File: src/rtl/gpio_axi_wctrl.sv
`default_nettype none
// ============================================================================
// Module   : gpio_axi_wctrl
// Brief    : AXI4-Lite write-channel controller committing one GPIO pin per
//            transaction. Define GPIO_WSTRB_EN to gate pin writes with Wstrb[0].
// Revision : 1.0 - initial release
// ============================================================================
module gpio_axi_wctrl #(
  parameter int                NPINS     = 8,
  parameter logic [NPINS-1:0]  RESET_VAL = '0
) (
  input  logic              clock,
  input  logic              reset,
  input  logic              AWvalid,
  output logic              AWready,
  input  logic [31:0]       AWaddr,
  input  logic              Wvalid,
  output logic              Wready,
  input  logic [31:0]       Wdata,
  input  logic [3:0]        Wstrb,
  output logic              Bvalid,
  input  logic              Bready,
  output logic [1:0]        Bresp,
  output logic [NPINS-1:0]  gpio_out,
  output logic              wr_pulse,
  output logic [3:0]        wr_index
);

  localparam logic [4:0] c_npins  = 5'(NPINS);
  localparam logic [1:0] c_okay   = 2'b00;
  localparam logic [1:0] c_slverr = 2'b10;

  typedef enum logic [2:0] {
    S_IDLE   = 3'd0,
    S_ADDR   = 3'd1,
    S_DATA   = 3'd2,
    S_COMMIT = 3'd3,
    S_RESP   = 3'd4
  } state_t;

  state_t           r_state;
  state_t           w_next;
  logic [3:0]       r_index;
  logic             r_data;
  logic             r_bvalid;
  logic [1:0]       r_bresp;
  logic             r_pulse;
  logic [3:0]       r_wr_index;
  logic [NPINS-1:0] r_gpio;
  logic [NPINS-1:0] w_mask;
  logic             w_aw_hs;
  logic             w_w_hs;
  logic             w_inrange;
  logic             w_strb;
  logic             w_wen;

  assign AWready = reset & ((r_state == S_IDLE) | (r_state == S_DATA));
  assign Wready  = reset & ((r_state == S_IDLE) | (r_state == S_ADDR));
  assign w_aw_hs = AWvalid & AWready;
  assign w_w_hs  = Wvalid & Wready;

  always_ff @(posedge clock) begin
    if (!reset) r_state <= S_IDLE;
    else        r_state <= w_next;
  end

  always_comb begin
    w_next = r_state;
    case (r_state)
      S_IDLE: begin
        if (w_aw_hs && w_w_hs) w_next = S_COMMIT;
        else if (w_aw_hs)      w_next = S_ADDR;
        else if (w_w_hs)       w_next = S_DATA;
      end
      S_ADDR:   if (w_w_hs)  w_next = S_COMMIT;
      S_DATA:   if (w_aw_hs) w_next = S_COMMIT;
      S_COMMIT: w_next = S_RESP;
      S_RESP:   if (r_bvalid && Bready) w_next = S_IDLE;
      default:  w_next = S_IDLE;
    endcase
  end

  always_ff @(posedge clock) begin
    if (!reset) begin
      r_index <= 4'd0;
      r_data  <= 1'b0;
    end else begin
      if (w_aw_hs) r_index <= AWaddr[3:0];
      if (w_w_hs)  r_data  <= Wdata[0];
    end
  end

`ifdef GPIO_WSTRB_EN
  logic r_strb;
  always_ff @(posedge clock) begin
    if (!reset)      r_strb <= 1'b0;
    else if (w_w_hs) r_strb <= Wstrb[0];
  end
  assign w_strb = r_strb;
  logic w_unused_bits;
  assign w_unused_bits = ^{AWaddr[31:4], Wdata[31:1], Wstrb[3:1]};
`else
  assign w_strb = 1'b1;
  logic w_unused_bits;
  assign w_unused_bits = ^{AWaddr[31:4], Wdata[31:1], Wstrb};
`endif

  // Indices at or above NPINS answer SLVERR and never touch a pin.
  assign w_inrange = ({1'b0, r_index} < c_npins);
  assign w_wen     = (r_state == S_COMMIT) & w_inrange & w_strb;

  for (genvar i = 0; i < NPINS; i++) begin : g_pin
    assign w_mask[i] = w_wen & (r_index == 4'(i));
  end

  always_ff @(posedge clock) begin
    if (!reset) r_gpio <= RESET_VAL;
    else        r_gpio <= (r_gpio & ~w_mask) | (w_mask & {NPINS{r_data}});
  end

  always_ff @(posedge clock) begin
    if (!reset) begin
      r_bvalid   <= 1'b0;
      r_bresp    <= c_okay;
      r_pulse    <= 1'b0;
      r_wr_index <= 4'd0;
    end else begin
      r_pulse <= w_wen;
      if (r_state == S_COMMIT) begin
        r_bvalid   <= 1'b1;
        r_bresp    <= w_inrange ? c_okay : c_slverr;
        r_wr_index <= r_index;
      end else if ((r_state == S_RESP) && Bready) begin
        r_bvalid <= 1'b0;
      end
    end
  end

  assign Bvalid   = r_bvalid;
  assign Bresp    = r_bresp;
  assign wr_pulse = r_pulse;
  assign wr_index = r_wr_index;
  assign gpio_out = r_gpio;

endmodule
`default_nettype wire

File: config.mk
export PLATFORM = asap7
export DESIGN_NAME = gpio_axi_wctrl
export DESIGN_NICKNAME = d
export VERILOG_FILES = /design/src/rtl/gpio_axi_wctrl.sv
export SDC_FILE = /design/constraint.sdc
export NUM_CORES = 1
export LEC_CHECK = 0
export ABC_AREA = 1
export BUFFER_PORTS_ARGS = -buffer_cell BUFx2_ASAP7_75t_R
export CAP_MARGIN = 20
export CELL_PAD_IN_SITES_DETAIL_PLACEMENT = 1
export CELL_PAD_IN_SITES_GLOBAL_PLACEMENT = 1
export CORE_MARGIN = 1.2
export CORE_UTILIZATION = 32
export CORNER = WC
export DETAILED_ROUTE_END_ITERATION = 8
export GPL_TIMING_DRIVEN = 0
export PLACE_DENSITY_LB_ADDON = 0.1
export SLEW_MARGIN = 20
export SYNTH_ARGS = -nofsm -noshare
export SYNTH_HDL_FRONTEND = slang
export SYNTH_SLANG_ARGS = --single-unit
export TNS_END_PERCENT = 30
File: constraint.sdc
# times in ps, capacitances in fF
create_clock -name clock -period 380 [get_ports clock]
set_input_delay 76 -clock clock [delete_from_list [all_inputs] [get_ports clock]]
set_output_delay 76 -clock clock [all_outputs]
set_load 3 [all_outputs]
File: asap7_excerpts/config.mk
# Some lines of asap7/config.mk
# The design's config.mk overrides what is set with ?=.
export DONT_USE_CELLS          = *x1p*_ASAP7* *xp*_ASAP7*
export DONT_USE_CELLS          += SDF* ICG*
export IO_PLACER_H             ?= M4
export IO_PLACER_V             ?= M5
export PLACE_DENSITY ?= 0.60
export MIN_ROUTING_LAYER       ?= M2
export MIN_CLK_ROUTING_LAYER   ?= M4
export MAX_ROUTING_LAYER       ?= M7
File: asap7_excerpts/tech.lef
# Some lines of asap7/lef/asap7_tech_1x_201209.lef
LAYER M1
  TYPE ROUTING ;
  DIRECTION VERTICAL ;
  PITCH 0.036 ;
  WIDTH 0.018 ;
END M1
LAYER M2
  TYPE ROUTING ;
  DIRECTION HORIZONTAL ;
  WIDTH 0.018 ;
  PITCH 0.045 0.036 ;
END M2
LAYER M3
  TYPE ROUTING ;
  DIRECTION VERTICAL ;
  PITCH 0.036 ;
  WIDTH 0.018 ;
END M3
LAYER M4
  TYPE ROUTING ;
  DIRECTION HORIZONTAL ;
  PITCH 0.048 ;
  WIDTH 0.024 ;
END M4
LAYER M5
  TYPE ROUTING ;
  DIRECTION VERTICAL ;
  PITCH 0.048 ;
  WIDTH 0.024 ;
END M5
LAYER M6
  TYPE ROUTING ;
  DIRECTION HORIZONTAL ;
  PITCH 0.064 ;
  WIDTH 0.032 ;
END M6
LAYER M7
  TYPE ROUTING ;
  DIRECTION VERTICAL ;
  PITCH 0.064 ;
  WIDTH 0.032 ;
  TYPE ROUTING ;
  DIRECTION VERTICAL ;
END M7
# Some lines of asap7/lef/asap7sc7p5t_28_R_1x_220121a.lef
SITE asap7sc7p5t
  CLASS CORE ;
  SIZE 0.054 BY 0.270 ;
END asap7sc7p5t
File: asap7_excerpts/setRC.tcl
# Some lines of asap7/setRC.tcl
# Resistance in kohm and capacitance in fF, per um of wire. Final timing uses extracted values instead.
set_layer_rc -layer M2 -resistance 4.62311E-02 -capacitance 1.84542E-01
set_layer_rc -layer M3 -resistance 3.63251E-02 -capacitance 1.53955E-01
set_layer_rc -layer M4 -resistance 2.03083E-02 -capacitance 1.89434E-01
set_layer_rc -layer M5 -resistance 1.93005E-02 -capacitance 1.71593E-01
set_layer_rc -layer M6 -resistance 1.18619E-02 -capacitance 1.76146E-01
set_layer_rc -layer M7 -resistance 1.25311E-02 -capacitance 1.47030E-01
set_wire_rc -signal -resistance 3.23151E-02 -capacitance 1.73323E-01
set_wire_rc -clock -resistance 5.13971E-02 -capacitance 1.44549E-01
File: asap7_excerpts/cells.lib
/* Excerpt of the cell library that the flow read, with its values unchanged. Cells: for some kinds
   of gate, the type with the most instances after synthesis of run 1. It also covers part of the
   worst setup path after synthesis of run 1. Some of that path's arcs have their delay table, with
   only the index points near the path's slews and loads. All files have the units and conditions of
   the first. Everything else is left out. */
/* asap7/lib/NLDM/asap7sc7p5t_AO_RVT_SS_nldm_211120.lib.gz */
library (asap7sc7p5t_AO_RVT_SS_nldm_211120) {
  delay_model : table_lookup;
  capacitive_load_unit (1,ff);
  leakage_power_unit : "1pW";
  time_unit : "1ps";
  voltage_unit : "1V";
  nom_temperature : 100;
  nom_voltage : 0.63;
  operating_conditions (PVT_0P63V_100C) {
    process : 1;
    temperature : 100;
    voltage : 0.63;
  }
  lu_table_template (delay_template_7x7_x1) {
    variable_1 : input_net_transition;
    variable_2 : total_output_net_capacitance;
  }
  cell (AOI21x1_ASAP7_75t_R) {
    area : 0.11664;
    leakage_power () {
      value : 1808.77;
    }
    pin (Y) {
      direction : output;
      function : "(!A1 * !B) + (!A2 * !B)";
      timing () {
        related_pin : "A2";
        timing_sense : negative_unate;
        timing_type : combinational;
        cell_rise (delay_template_7x7_x1) {
          index_1 ("20, 40");
          index_2 ("0.36, 0.72, 1.44, 2.88, 5.76");
          values ( \
            "16.424, 18.8221, 23.4439, 32.6812, 50.951", \
            "19.9613, 22.8421, 28.1972, 37.7186, 55.9967" \
          );
        }
      }
    }
    pin (A1) {
      direction : input;
      capacitance : 1.02945;
    }
    pin (A2) {
      direction : input;
      capacitance : 0.885352;
    }
    pin (B) {
      direction : input;
      capacitance : 1.06635;
    }
  }
}
/* asap7/lib/NLDM/asap7sc7p5t_INVBUF_RVT_SS_nldm_220122.lib.gz */
library (asap7sc7p5t_INVBUF_RVT_SS_nldm_211120) {
  lu_table_template (delay_template_7x7_x1) {
    variable_1 : input_net_transition;
    variable_2 : total_output_net_capacitance;
  }
  cell (INVx1_ASAP7_75t_R) {
    area : 0.04374;
    leakage_power () {
      value : 707.158;
    }
    pin (Y) {
      direction : output;
      function : "!A";
    }
    pin (A) {
      direction : input;
      capacitance : 0.578766;
    }
  }
  cell (INVx2_ASAP7_75t_R) {
    area : 0.05832;
    pin (Y) {
      direction : output;
      function : "!A";
      timing () {
        related_pin : "A";
        timing_sense : negative_unate;
        timing_type : combinational;
        cell_fall (delay_template_7x7_x1) {
          index_1 ("40, 80, 160");
          index_2 ("1.44, 2.88, 5.76");
          values ( \
            "17.0873, 22.8326, 31.5101", \
            "23.0666, 31.2309, 43.3065", \
            "31.041, 42.288, 59.2652" \
          );
        }
      }
    }
    pin (A) {
      direction : input;
      capacitance : 1.10936;
    }
  }
}
/* asap7/lib/NLDM/asap7sc7p5t_SEQ_RVT_SS_nldm_220123.lib */
library (asap7sc7p5t_SEQ_RVT_SS_nldm_220123) {
  lu_table_template (delay_template_7x7) {
    variable_1 : input_net_transition;
    variable_2 : total_output_net_capacitance;
  }
  cell (DFFHQNx1_ASAP7_75t_R) {
    area : 0.2916;
    leakage_power () {
      value : 3148.24;
    }
    pin (QN) {
      direction : output;
      function : "IQN";
      timing () {
        related_pin : "CLK";
        timing_sense : non_unate;
        timing_type : rising_edge;
        cell_fall (delay_template_7x7) {
          index_1 ("5, 10, 20");
          index_2 ("5.76, 11.52");
          values ( \
            "109.369, 140.568", \
            "111.196, 142.39", \
            "114.813, 145.952" \
          );
        }
      }
    }
    pin (CLK) {
      direction : input;
      capacitance : 0.446638;
    }
    pin (D) {
      direction : input;
      capacitance : 0.524726;
    }
    ff (IQN,IQNN) {
      clocked_on : "CLK";
      next_state : "!D";
    }
  }
}
/* asap7/lib/NLDM/asap7sc7p5t_SIMPLE_RVT_SS_nldm_211120.lib.gz */
library (asap7sc7p5t_SIMPLE_RVT_SS_nldm_211120) {
  lu_table_template (delay_template_7x7_x1) {
    variable_1 : input_net_transition;
    variable_2 : total_output_net_capacitance;
  }
  cell (NAND2x2_ASAP7_75t_R) {
    area : 0.1458;
    pin (Y) {
      direction : output;
      function : "(!A) + (!B)";
      timing () {
        related_pin : "A";
        timing_sense : negative_unate;
        timing_type : combinational;
        cell_fall (delay_template_7x7_x1) {
          index_1 ("20, 40, 80");
          index_2 ("1.44, 2.88");
          values ( \
            "14.4931, 17.9546", \
            "18.0877, 22.2711", \
            "22.9801, 28.4405" \
          );
        }
      }
    }
    pin (A) {
      direction : input;
      capacitance : 1.79122;
    }
    pin (B) {
      direction : input;
      capacitance : 1.91095;
    }
  }
}
# Yosys cells after proc, flatten, opt, wreduce, memory -nomap -nowiden
# Cells that the tools add are included.
[totals]
reg_bits = 24
input_bits = 73
out_inout_bits = 18
elab_cells = 60
[classes]
n_lt_le_gt_ge = 1
n_eq_ne = 15
n_mux = 10
bitwise_logic = 19
reduce_logical = 7
[ops]
columns = ["op", "n"]
rows = [
  ["3-bit two-way mux", 6],
  ["8-bit bitwise AND", 2],
  ["4-bit by 3-bit == test with 1-bit output (second input constant)", 4],
  ["3-bit one-hot mux with 5 select lines", 1],
  ["1-bit bitwise AND", 13],
  ["4-bit by 2-bit == test with 1-bit output (second input constant)", 2],
  ["8-bit inverter", 1],
  ["8-bit OR", 1],
  ["3-bit by 2-bit == test with 1-bit output (second input constant)", 2],
  ["2-bit != test (second input constant)", 3],
  ["4-bit by 1-bit == test with 1-bit output (second input constant)", 1],
  ["4-bit zero test", 1],
  ["4-bit less-than comparator (second input constant)", 1],
  ["4-bit by 3-bit != test with 1-bit output (second input constant)", 1],
  ["4-bit AND reduction", 1],
  ["3-bit by 1-bit == test with 1-bit output (second input constant)", 1],
  ["3-bit == test (second input constant)", 1],
  ["1-bit logical AND", 3],
  ["3-bit zero test", 1],
  ["1-bit two-way mux", 2],
  ["2-bit two-way mux", 1],
  ["1-bit OR", 2],
  ["2-bit nonzero test", 1],
]

# Depth between registers and ports, before layout
# Gate-level depths: netlist of run 1.
[logic_depth]
word_depth = 8
ltp_mapped = 7
depth_no_buf = 7

# Worst setup path after synthesis of run 1
# Ideal clock, no wire load.
[synth_timing]
path_type = "register to register"
startpoint = "reg r_state[1]"
endpoint = "reg r_state[0]"
setup_ps = 29.9
t_arrival_ps = 291.7
setup_slack_ps = 58.5
stages_incl_launch_ff = 8
cell_sequence = "DFFHQNx1 -> NAND2x2 -> INVx2 -> NAND2x2 -> NAND2x2 -> AOI21x1 -> NAND2x1 -> AOI21x1"
[synth_between]
elab_chain_cells = 7
[synth_lines]
columns = ["element", "line", "source"]
rows = [
  ["start: declaration", "41", "state_t r_state;"],
  ["start signal: assignment", "64", "else r_state <= w_next;"],
  ["3-bit by 2-bit == test with 1-bit output, or another cell as far along", "57, 69", ""],
  ["1-bit OR, on equally long branches", "57, 58", ""],
  ["1-bit bitwise AND, on equally long branches", "57, 58", ""],
  ["1-bit bitwise AND, on equally long branches", "59, 60", ""],
  ["3-bit two-way mux or 1-bit logical AND (tied branches)", "72, 71", ""],
  ["3-bit two-way mux or 4-bit by 3-bit != test with 1-bit output (tied branches)", "--", ""],
  ["3-bit one-hot mux with 5 select lines or 4-bit AND reduction (tied branches)", "--", ""],
]
# Several ways; a longest one is shown, not always the timed one.
# A chain may end at the register's enable or synchronous reset.

# Worst setup path after layout of run 1
[layout_timing]
startpoint = "reg r_state[2]"
endpoint = "out Wready"
[layout_between]
elab_chain_cells = 3
[layout_lines]
columns = ["element", "line", "source"]
rows = [
  ["3-bit by 1-bit == test with 1-bit output or 3-bit zero test (tied branches)", "58", "assign Wready = reset & ((r_state == S_IDLE) | (r_state == S_ADDR));"],
  ["1-bit OR *", "58", ""],
  ["1-bit bitwise AND *", "58", ""],
  ["end: declaration", "18", "output logic Wready,"],
]
# Mark *: on every way between the ends. The rest lies on a longest branch, timed or not.

# Use of the excerpt's cells after synthesis of run 1
[synth_cells_by_type]
columns = ["cell_type", "n", "area_um2"]
rows = [
  ["INVx1", 29, 1.268],
  ["DFFHQNx1", 22, 6.415],
  ["AOI21x1", 14, 1.633],
  ["INVx2", 4, 0.233],
  ["NAND2x2", 3, 0.437],
  ["types not in the excerpt (20)", 76, 8.704],
  ["all cells", 148, 18.692],
]

# Slew, load and delay along the worst setup path after synthesis of run 1
# Ideal clock, no wire load.
[synth_path_start]
path_type = "register to register"
launch_clk_at_ps = 0.0
[synth_arcs]
columns = ["cell_type", "pins", "edge_in_out", "input_slew_ps", "load_fF", "cell_delay_ps", "t_out_ps"]
rows = [
  ["DFFHQNx1", "CLK to QN", "rise to fall", 0.0, 7.49, 116.9, 116.9],
  ["NAND2x2", "B to Y", "fall to rise", 97.4, 3.30, 44.6, 161.6],
  ["INVx2", "A to Y", "rise to fall", 51.6, 3.08, 25.9, 187.5],
  ["NAND2x2", "B to Y", "fall to rise", 27.2, 2.32, 23.0, 210.5],
  ["NAND2x2", "A to Y", "rise to fall", 31.1, 2.09, 18.2, 228.7],
  ["AOI21x1", "A2 to Y", "fall to rise", 22.0, 1.85, 26.6, 255.2],
  ["NAND2x1", "B to Y", "rise to fall", 40.4, 0.88, 18.8, 274.1],
  ["AOI21x1", "A2 to Y", "fall to rise", 20.5, 0.52, 17.6, 291.7],
]
[synth_capture]
t_arrival_ps = 291.7
required_ps = 350.1
setup_slack_ps = 58.5

==> metrics.csv, run 1 <==
metric,value,unit
ir_drop,2076,uV
diodes,0,
synth-seq-cells,22,
endpoint_kind,primary output,
max_slew_margin,0.4772,
path_cells,"BUFx6f, NAND2x2, NOR2x1, BUFx3",
holdPathEnd,r_index[3],
m2_length,135,um
p_leak,0.2938,uW
track_usage,0.04874,
synth.net_count,221,
clock_skew,7.513,ps
final_antenna_net_count,0,
criticalPathCategory,register to primary output,
clk_pin_slew,62,ps
routed_wl,355,um
yosysTopAreaCell,DFFHQNx1,
holdBufCountCts,0,
worst_setup_path_start_kind,register,
highest_layer,M5,
report.final.setup_viol,0,
cp_slowest_cell,DFFHQNx2,
clock_sink_count,22,
cap_violations,0,
core,55.11,sq um
hpwl,295.8,um
crit_buf_inv,2,
fp-row-count,27,
vias,1251,
dp.cells,228,
rr_startpoint,r_state[2],
portBuffers,26,
dr.pass1.iters,4,
cts_tree,done,
outcome,"finished, final reports clean",
synth_cell_types,25,
first_iter_violations,14,
power.density,8596,nW/um^2
htree_levels,1,
wl_m4,21,um
nets,259,
die_area,100.8,sq um
r2r_slack,19,ps
max_stage_delay,116,ps
dpl_cell_area,22.16,sq um
rsz0062_at_grt,true,
yosys_warnings,1,
initial_core_util,0.3392,
fmax,2.639,GHz
hp-class,primary input to register,
nFillCells,375,
hold_start,AWaddr[3],
grt_overflow,0,
ff2ff_path_depth,9,
fin_cells,239,
postSynthAreaPerCell,0.1263,sq um
root_buffer,BUFx2,
io_pins,91,
crit_family,flip-flops,
layout_common_cells,"37 x BUFx2, 29 x INVx1, 20 x DFFHQNx1",
critPathRequiredTime,304,ps
cp_max_fo,3,
syn_area,18.69,sq um
arrival,303,ps
hold_depth,2,
synth.top_cells.by_area,"DFFHQNx1 34%, AOI21x1 8.7%, NAND3x1 8.6%, OAI21x1 6.9%, INVx1 6.8%",
mostFrequentLayoutCell,BUFx2,
grt_pass1_wl,625,um
finalMaxSlewViolations,0,
final_cell_area,23.20,sq um
hold_viol,0,
m3WireLength,183,um
r2r-end,r_state[0],
grt_max_degree,13,
period_needed,378.9,ps
vias_per_cell,5.234,
worst_pin_slew,167.3,ps
die_w,10.04,um
wire_per_inst,1.485,um
yosysTopAreaCellShare,0.3432,
area_growth,24.10,%
cts_buffer_depth,2,
clk_latency,72,ps
final_core_utilization,0.4209,
cts_buffers,3,
drc_errors,0,
drive_above_1_share,0.3946,
holdWs,26.34,ps
seq_area_frac_synth,0.3432,
fin_crit_sh,0.9971,
netlist_instances,148,
dieHeight,10.04,um
fin_setup_tns,0,ps
grt_pass1_vias,1359,
gp_congestion,0.5073,
[state kept, by name (all words and copies together), names as in the netlist]
name	count
r_data	1
wr_pulse	1
gpio_out	8
r_state	3
Bvalid	1
Bresp	1
wr_index	3
r_index	4
[synthesized netlist by cell type]
cell type and number:
TIELOx1 1, OAI21x1 11, AND4x1 2, INVx5 1, NOR2x1 8, NAND3x1 10
NAND2x1 4, AND2x2 3, NOR3x1 1, OA21x2 9, AND3x1 6, INVx3 1
DFFHQNx1 22, NAND3x2 3, BUFx12f 1, NAND2x2 3, BUFx3 2, INVx2 4
AO21x2 1, AO21x1 6, BUFx2 4, INVx8 1, AOI21x1 14, INVx1 29
AND3x2 1
[metrics by stage]
step | setup slack, ps | power [uW]
6_report | 1.092 | 199.4
5_1_grt | -12.25 | 208.9
4_1_cts | -1.589 | 200.7
3_5_place_dp | 37.96 | 166.6
3_3_place_gp | 39.64 | 165.7
2_1_floorplan | 58.46 | 152.6
[area by class of cell]
class,count,area [sq um],area share
clock buffers,4,0.3353,0.01446
multi-input cells,82,9.739,0.4199
tie cells,1,0.04374,0.001886
inverters,36,1.823,0.07857
flip-flops and latches,22,6.444,0.2778
well taps,54,1.575,0.06788
plain buffers,7,0.7290,0.03143
repair buffers,33,2.508,0.1081
[kinds of logic after synthesis]
| family | after synthesis | share of synthesized area |
|---|---|---|
| and+or+nand+nor | 41 | 0.2793 |
| other | 1 | 0.002340 |
| DFF | 22 | 0.3432 |
| AOI/OAI and AO/OA | 41 | 0.2387 |
| buffers and inverters | 43 | 0.1365 |
[repair_timing]
| item | in CTS | in global routing |
|---|---|---|
| setup endpoints to repair | 2 | 2 |
| gates resized for setup | 5 | 0 |
| pin swaps | 1 | 0 |
| setup buffers | 6 | 1 |
[metal layers]
layer,vias to the layer above,global-route usage
M5,0,0.01770
M6,0,0
M1,535,-
M2,654,0.09691
M3,43,0.1048
M4,19,0.01583
M7,-,0
[power breakdown]
part	internal (uW)	total, uW	switching (uW)
sequential	67.1	73.6	6.45
clock	10.1	26.9	16.8
combinational	38.9	98.9	59.8
[worst max path at each step]
stage               start         end  slack, ps  cells past startpoint
6_report       r_state[2]      Wready          1                      4
5_1_grt        r_state[2]      Wready        -12                      4
3_5_place_dp   r_state[1]  r_state[0]         38                      7
3_3_place_gp   r_state[1]  r_state[0]         40                      7
4_1_cts        r_state[2]      Wready         -2                      4
2_1_floorplan  r_state[1]  r_state[0]         58                      7
(Power assumes the default switching activity.)
==> run 2, diff against run 1 <==
CORE_MARGIN = not set   (was 1.2)
==> metrics.csv, run 2 (same netlist as run 1, synthesis figures left out) <==
metric,value,unit
cts_tree,done,
clk_pin_slew,71,ps
track_usage,0.04967,
fmax,2.644,GHz
largest_reg_flops,8,
cap_violations,0,
endpoint_kind,primary output,
path_cells,"BUFx6f, NAND2x2, NOR2x1, BUFx3",
drc_errors,0,
diodes,0,
cp_slowest_cell,DFFHQNx2,
worst_setup_path_start_kind,register,
hpwl,282.7,um
power.density,8595,nW/um^2
hold_viol,0,
first_iter_violations,8,
fp-row-count,28,
crit_buf_inv,2,
r2r_slack,22,ps
htree_levels,1,
root_buffer,BUFx2,
clk_latency,76,ps
dpl_cell_area,22.22,sq um
cts_buffer_depth,2,
dieHeight,9.642,um
grt_pass1_vias,1290,
worst_pin_slew,165.2,ps
crit_family,flip-flops,
core,57.56,sq um
grt_overflow,0,
wire_per_inst,1.444,um
final_antenna_net_count,0,
cts_buffers,3,
r2r-end,wr_index[1],
arrival,302,ps
fin_setup_tns,0,ps
final_cell_area,23.49,sq um
grt_pass1_wl,566,um
p_leak,0.2976,uW
dr.pass1.iters,2,
routed_wl,351,um
setup.worst_path.end,Wready,
report.final.setup_viol,0,
portBuffers,26,
hp-class,primary input to register,
clock_sink_count,22,
critPathRequiredTime,304,ps
period_needed,378.2,ps
die_area,92.97,sq um
io_pins,91,
clock_skew,9.599,ps
nets,261,
drive_above_1_share,0.4118,
mostFrequentLayoutCell,BUFx2,
area_growth,25.66,%
grt_max_degree,14,
vias_per_cell,5.210,
critPathLaunch,r_state[2],
die_w,9.642,um
rr_startpoint,r_state[1],
fin_crit_sh,0.9954,
max_stage_delay,115,ps
cp.depth,4,
layout_common_cells,"39 x BUFx2, 28 x INVx1, 20 x DFFHQNx1",
finalMaxSlewViolations,0,
ff2ff_path_depth,6,
gp_congestion,0.4833,
rsz0062_at_grt,true,
initial_core_util,0.3247,
max_slew_margin,0.4838,
vias,1266,
criticalPathCategory,register to primary output,
ir_drop,1595,uV
cp_max_fo,3,
holdBufCountCts,0,
outcome,"finished, final reports clean",
==> run 2: cell count changes in the layout (fill, tap and decap cells not counted) <==
cell     delta
BUFx6f      +1
INVx1       -1
BUFx2       +2
BUFx4f      -1
INVx2       +1
NAND2x1     -1
NAND2x2     +1
INVx3       +1
BUFx3       -1
==> run 2: how the worst min path moves through the flow <==
| stage | depth (start not counted) | slack [ps] | to | start |
|---|---|---|---|---|
| 6_report | 2 | 19 | r_index[3] | AWaddr[3] |
| 3_3_place_gp | 3 | 93 | gpio_out[2] | gpio_out[2] |
| 4_1_cts | 2 | 20 | r_index[3] | AWaddr[3] |
| 5_1_grt | 2 | 14 | r_index[3] | AWaddr[3] |
| 3_5_place_dp | 3 | 95 | gpio_out[7] | gpio_out[7] |
| 2_1_floorplan | 1 | 89 | r_index[0] | AWaddr[0] |
==> run 2: metrics by stage <==
stage	utilization	worst slack, ps	instances	total power, uW	hold WS [ps]
3_5_place_dp	0.3860	39.33	230	166.1	94.58
2_1_floorplan	-	58.46	148	152.6	88.72
5_1_grt	0.4081	-9.843	243	209.9	14.15
4_1_cts	0.4043	0.5644	241	199.3	19.75
3_3_place_gp	0.3860	42.81	230	165.7	93.00
6_report	0.4081	1.751	243	201.9	19.20
==> run 2: metal layers <==
layer,part of all wire,wire length [um],track usage
M4,0.071,25,0.02222
M2,0.37,131,0.09191
M5,0.034,12,0.01845
M6,0,0,0
M7,0,0,0
M3,0.52,182,0.1079
==> run 2: area by class of cell <==
class                           instances  area (sq um)
Tap cell                               56         1.633
Sequential cell                        22         6.444
Buffer                                  7        0.7290
Tie cell                                1       0.04374
Clock inverter                          1       0.07290
Timing Repair Buffer                   35         2.712
Multi-Input combinational cell         82         9.798
Inverter                               36         1.837
Clock buffer                            3        0.2187
Fill cell                             373         34.07
==> run 2: worst register-to-register path, delay by kind of cell, from the launching register on <==
family | cells | stage delay (ps)
AO/OA/AOI/OAI | 2 | 67
buffers and inverters | 3 | 112
flip-flops | 1 | 115
AND/OR/NAND/NOR | 1 | 50
==> run 2: power breakdown <==
group          switching [uW]  total (uW)  internal [uW]
clock network            18.7        26.1           7.37
registers                6.37        73.6           67.2
logic                    60.9         102           41.0
==> run 2: what timing repair did <==
action	4_1_cts	5_1_grt
gates cloned	0	0
pin swaps	1	1
setup buffers	7	2
resized for setup	6	2
setup endpoints to repair	2	2
==> run 3, diff against run 2 <==
CORE_ASPECT_RATIO = 0.8   (was not set)
==> metrics.csv, run 3 (same netlist as run 1, synthesis figures left out) <==
metric,value,unit
hold_viol,0,
finalMaxSlewViolations,0,
initial_core_util,0.3266,
rsz0062_at_grt,true,
largest_reg_flops,8,
drive_above_1_share,0.3956,
cp_max_fo,3,
m2_length,160,um
m3WireLength,159,um
mostFrequentLayoutCell,BUFx2,
highest_layer,M5,
nFillCells,357,
clk_latency,70,ps
drc_errors,0,
io_pins,91,
gp_congestion,0.5023,
area_growth,22.38,%
report.final.setup_viol,0,
wire_per_inst,1.522,um
vias,1230,
r2r_slack,26,ps
root_buffer,BUFx2,
vias_per_cell,5.302,
endpoint_kind,primary output,
max_slew_margin,0.4628,
first_iter_violations,14,
grt_pass1_wl,596,um
grt_overflow,0,
portBuffers,26,
clock_skew,6.884,ps
critPathRequiredTime,304,ps
clk_pin_slew,56,ps
outcome,"finished, final reports clean",
fin_cells,232,
final_antenna_net_count,0,
holdBufCountCts,0,
fmax,2.662,GHz
hpwl,292.1,um
track_usage,0.05054,
holdWs,29.48,ps
nets,257,
dp.cells,224,
dieHeight,8.835,um
ir_drop,1728,uV
dr.pass1.iters,3,
worst_setup_path_start_kind,register,
die_w,10.54,um
cts_buffer_depth,2,
cts_tree,done,
grt_max_degree,12,
clock_sink_count,22,
fp-row-count,25,
worst_pin_slew,171.9,ps
p_leak,0.2880,uW
power.density,8477,nW/um^2
cap_violations,0,
core,57.23,sq um
cts_buffers,3,
arrival,300,ps
period_needed,375.6,ps
routed_wl,353,um
diodes,0,
hp-class,primary input to register,
die_area,93.16,sq um
wl_m4,23,um
fin_crit_sh,0.9885,
layout_common_cells,"36 x BUFx2, 28 x INVx1, 20 x DFFHQNx1",
grt_pass1_vias,1309,
criticalPathCategory,register to primary output,
htree_levels,1,
## run 3: metal layers
metal  up-vias  track usage
M7           -            0
M6           0            0
M5           0     0.009217
M4          14      0.02403
M3          38      0.09898
M2         648       0.1123
M1         530            -
## run 3: area by class of cell
type	instances	area [sq um]	share of cell area
clock buffer	3	0.2187	0.009560
multi-input combinational	82	9.798	0.4283
tap	50	1.458	0.06373
tie	1	0.04374	0.001912
inverter	36	1.837	0.08031
buffer	7	0.7290	0.03187
timing repair buffer	31	2.347	0.1026
sequential	22	6.444	0.2817
## run 3: metrics by stage
step	area [sq um]	TNS (ps)	util	total power (uW)	setup WS (ps)
after floorplan	18.69	0	-	152.6	58.46
after global placement	22.05	0	0.3852	165.6	40.77
after detailed placement	22.05	0	0.3852	166.4	39.05
after CTS	22.64	-2.156	0.3957	192.5	-2.156
after global routing	22.88	-7.340	0.3997	202.2	-5.475
final	22.88	0	0.3997	193.9	4.374
## run 3: what timing repair did
| item | in CTS | in global routing |
|---|---|---|
| setup buffers | 3 | 2 |
| endpoints found under the setup margin | 2 | 2 |
| gates resized for setup | 5 | 3 |
| pin swaps | 1 | 1 |
## run 3: final timing paths
path / from / endpoint / depth (start not counted)
max: r_state[2] / AWready / 4
min: AWaddr[1] / r_index[1] / 2
min reg2reg: gpio_out[4] / gpio_out[4] / 3
max reg2reg: r_state[1] / wr_index[1] / 6
## run 3: report_power, final
| group | leakage (uW) | switching (uW) | internal, uW |
|---|---|---|---|
| sequential | 0.0581 | 6.39 | 67.1 |
| clock | 0.00283 | 15.6 | 6.42 |
| combinational | 0.227 | 59.8 | 38.4 |
| total | 0.288 | 81.8 | 112 |
## run 3: worst max-delay path: stages, from the launching register on
cell and delay [ps]:
DFFHQNx2 119, AND2x4 50, NAND2x2 19, INVx2 14, BUFx6f 27
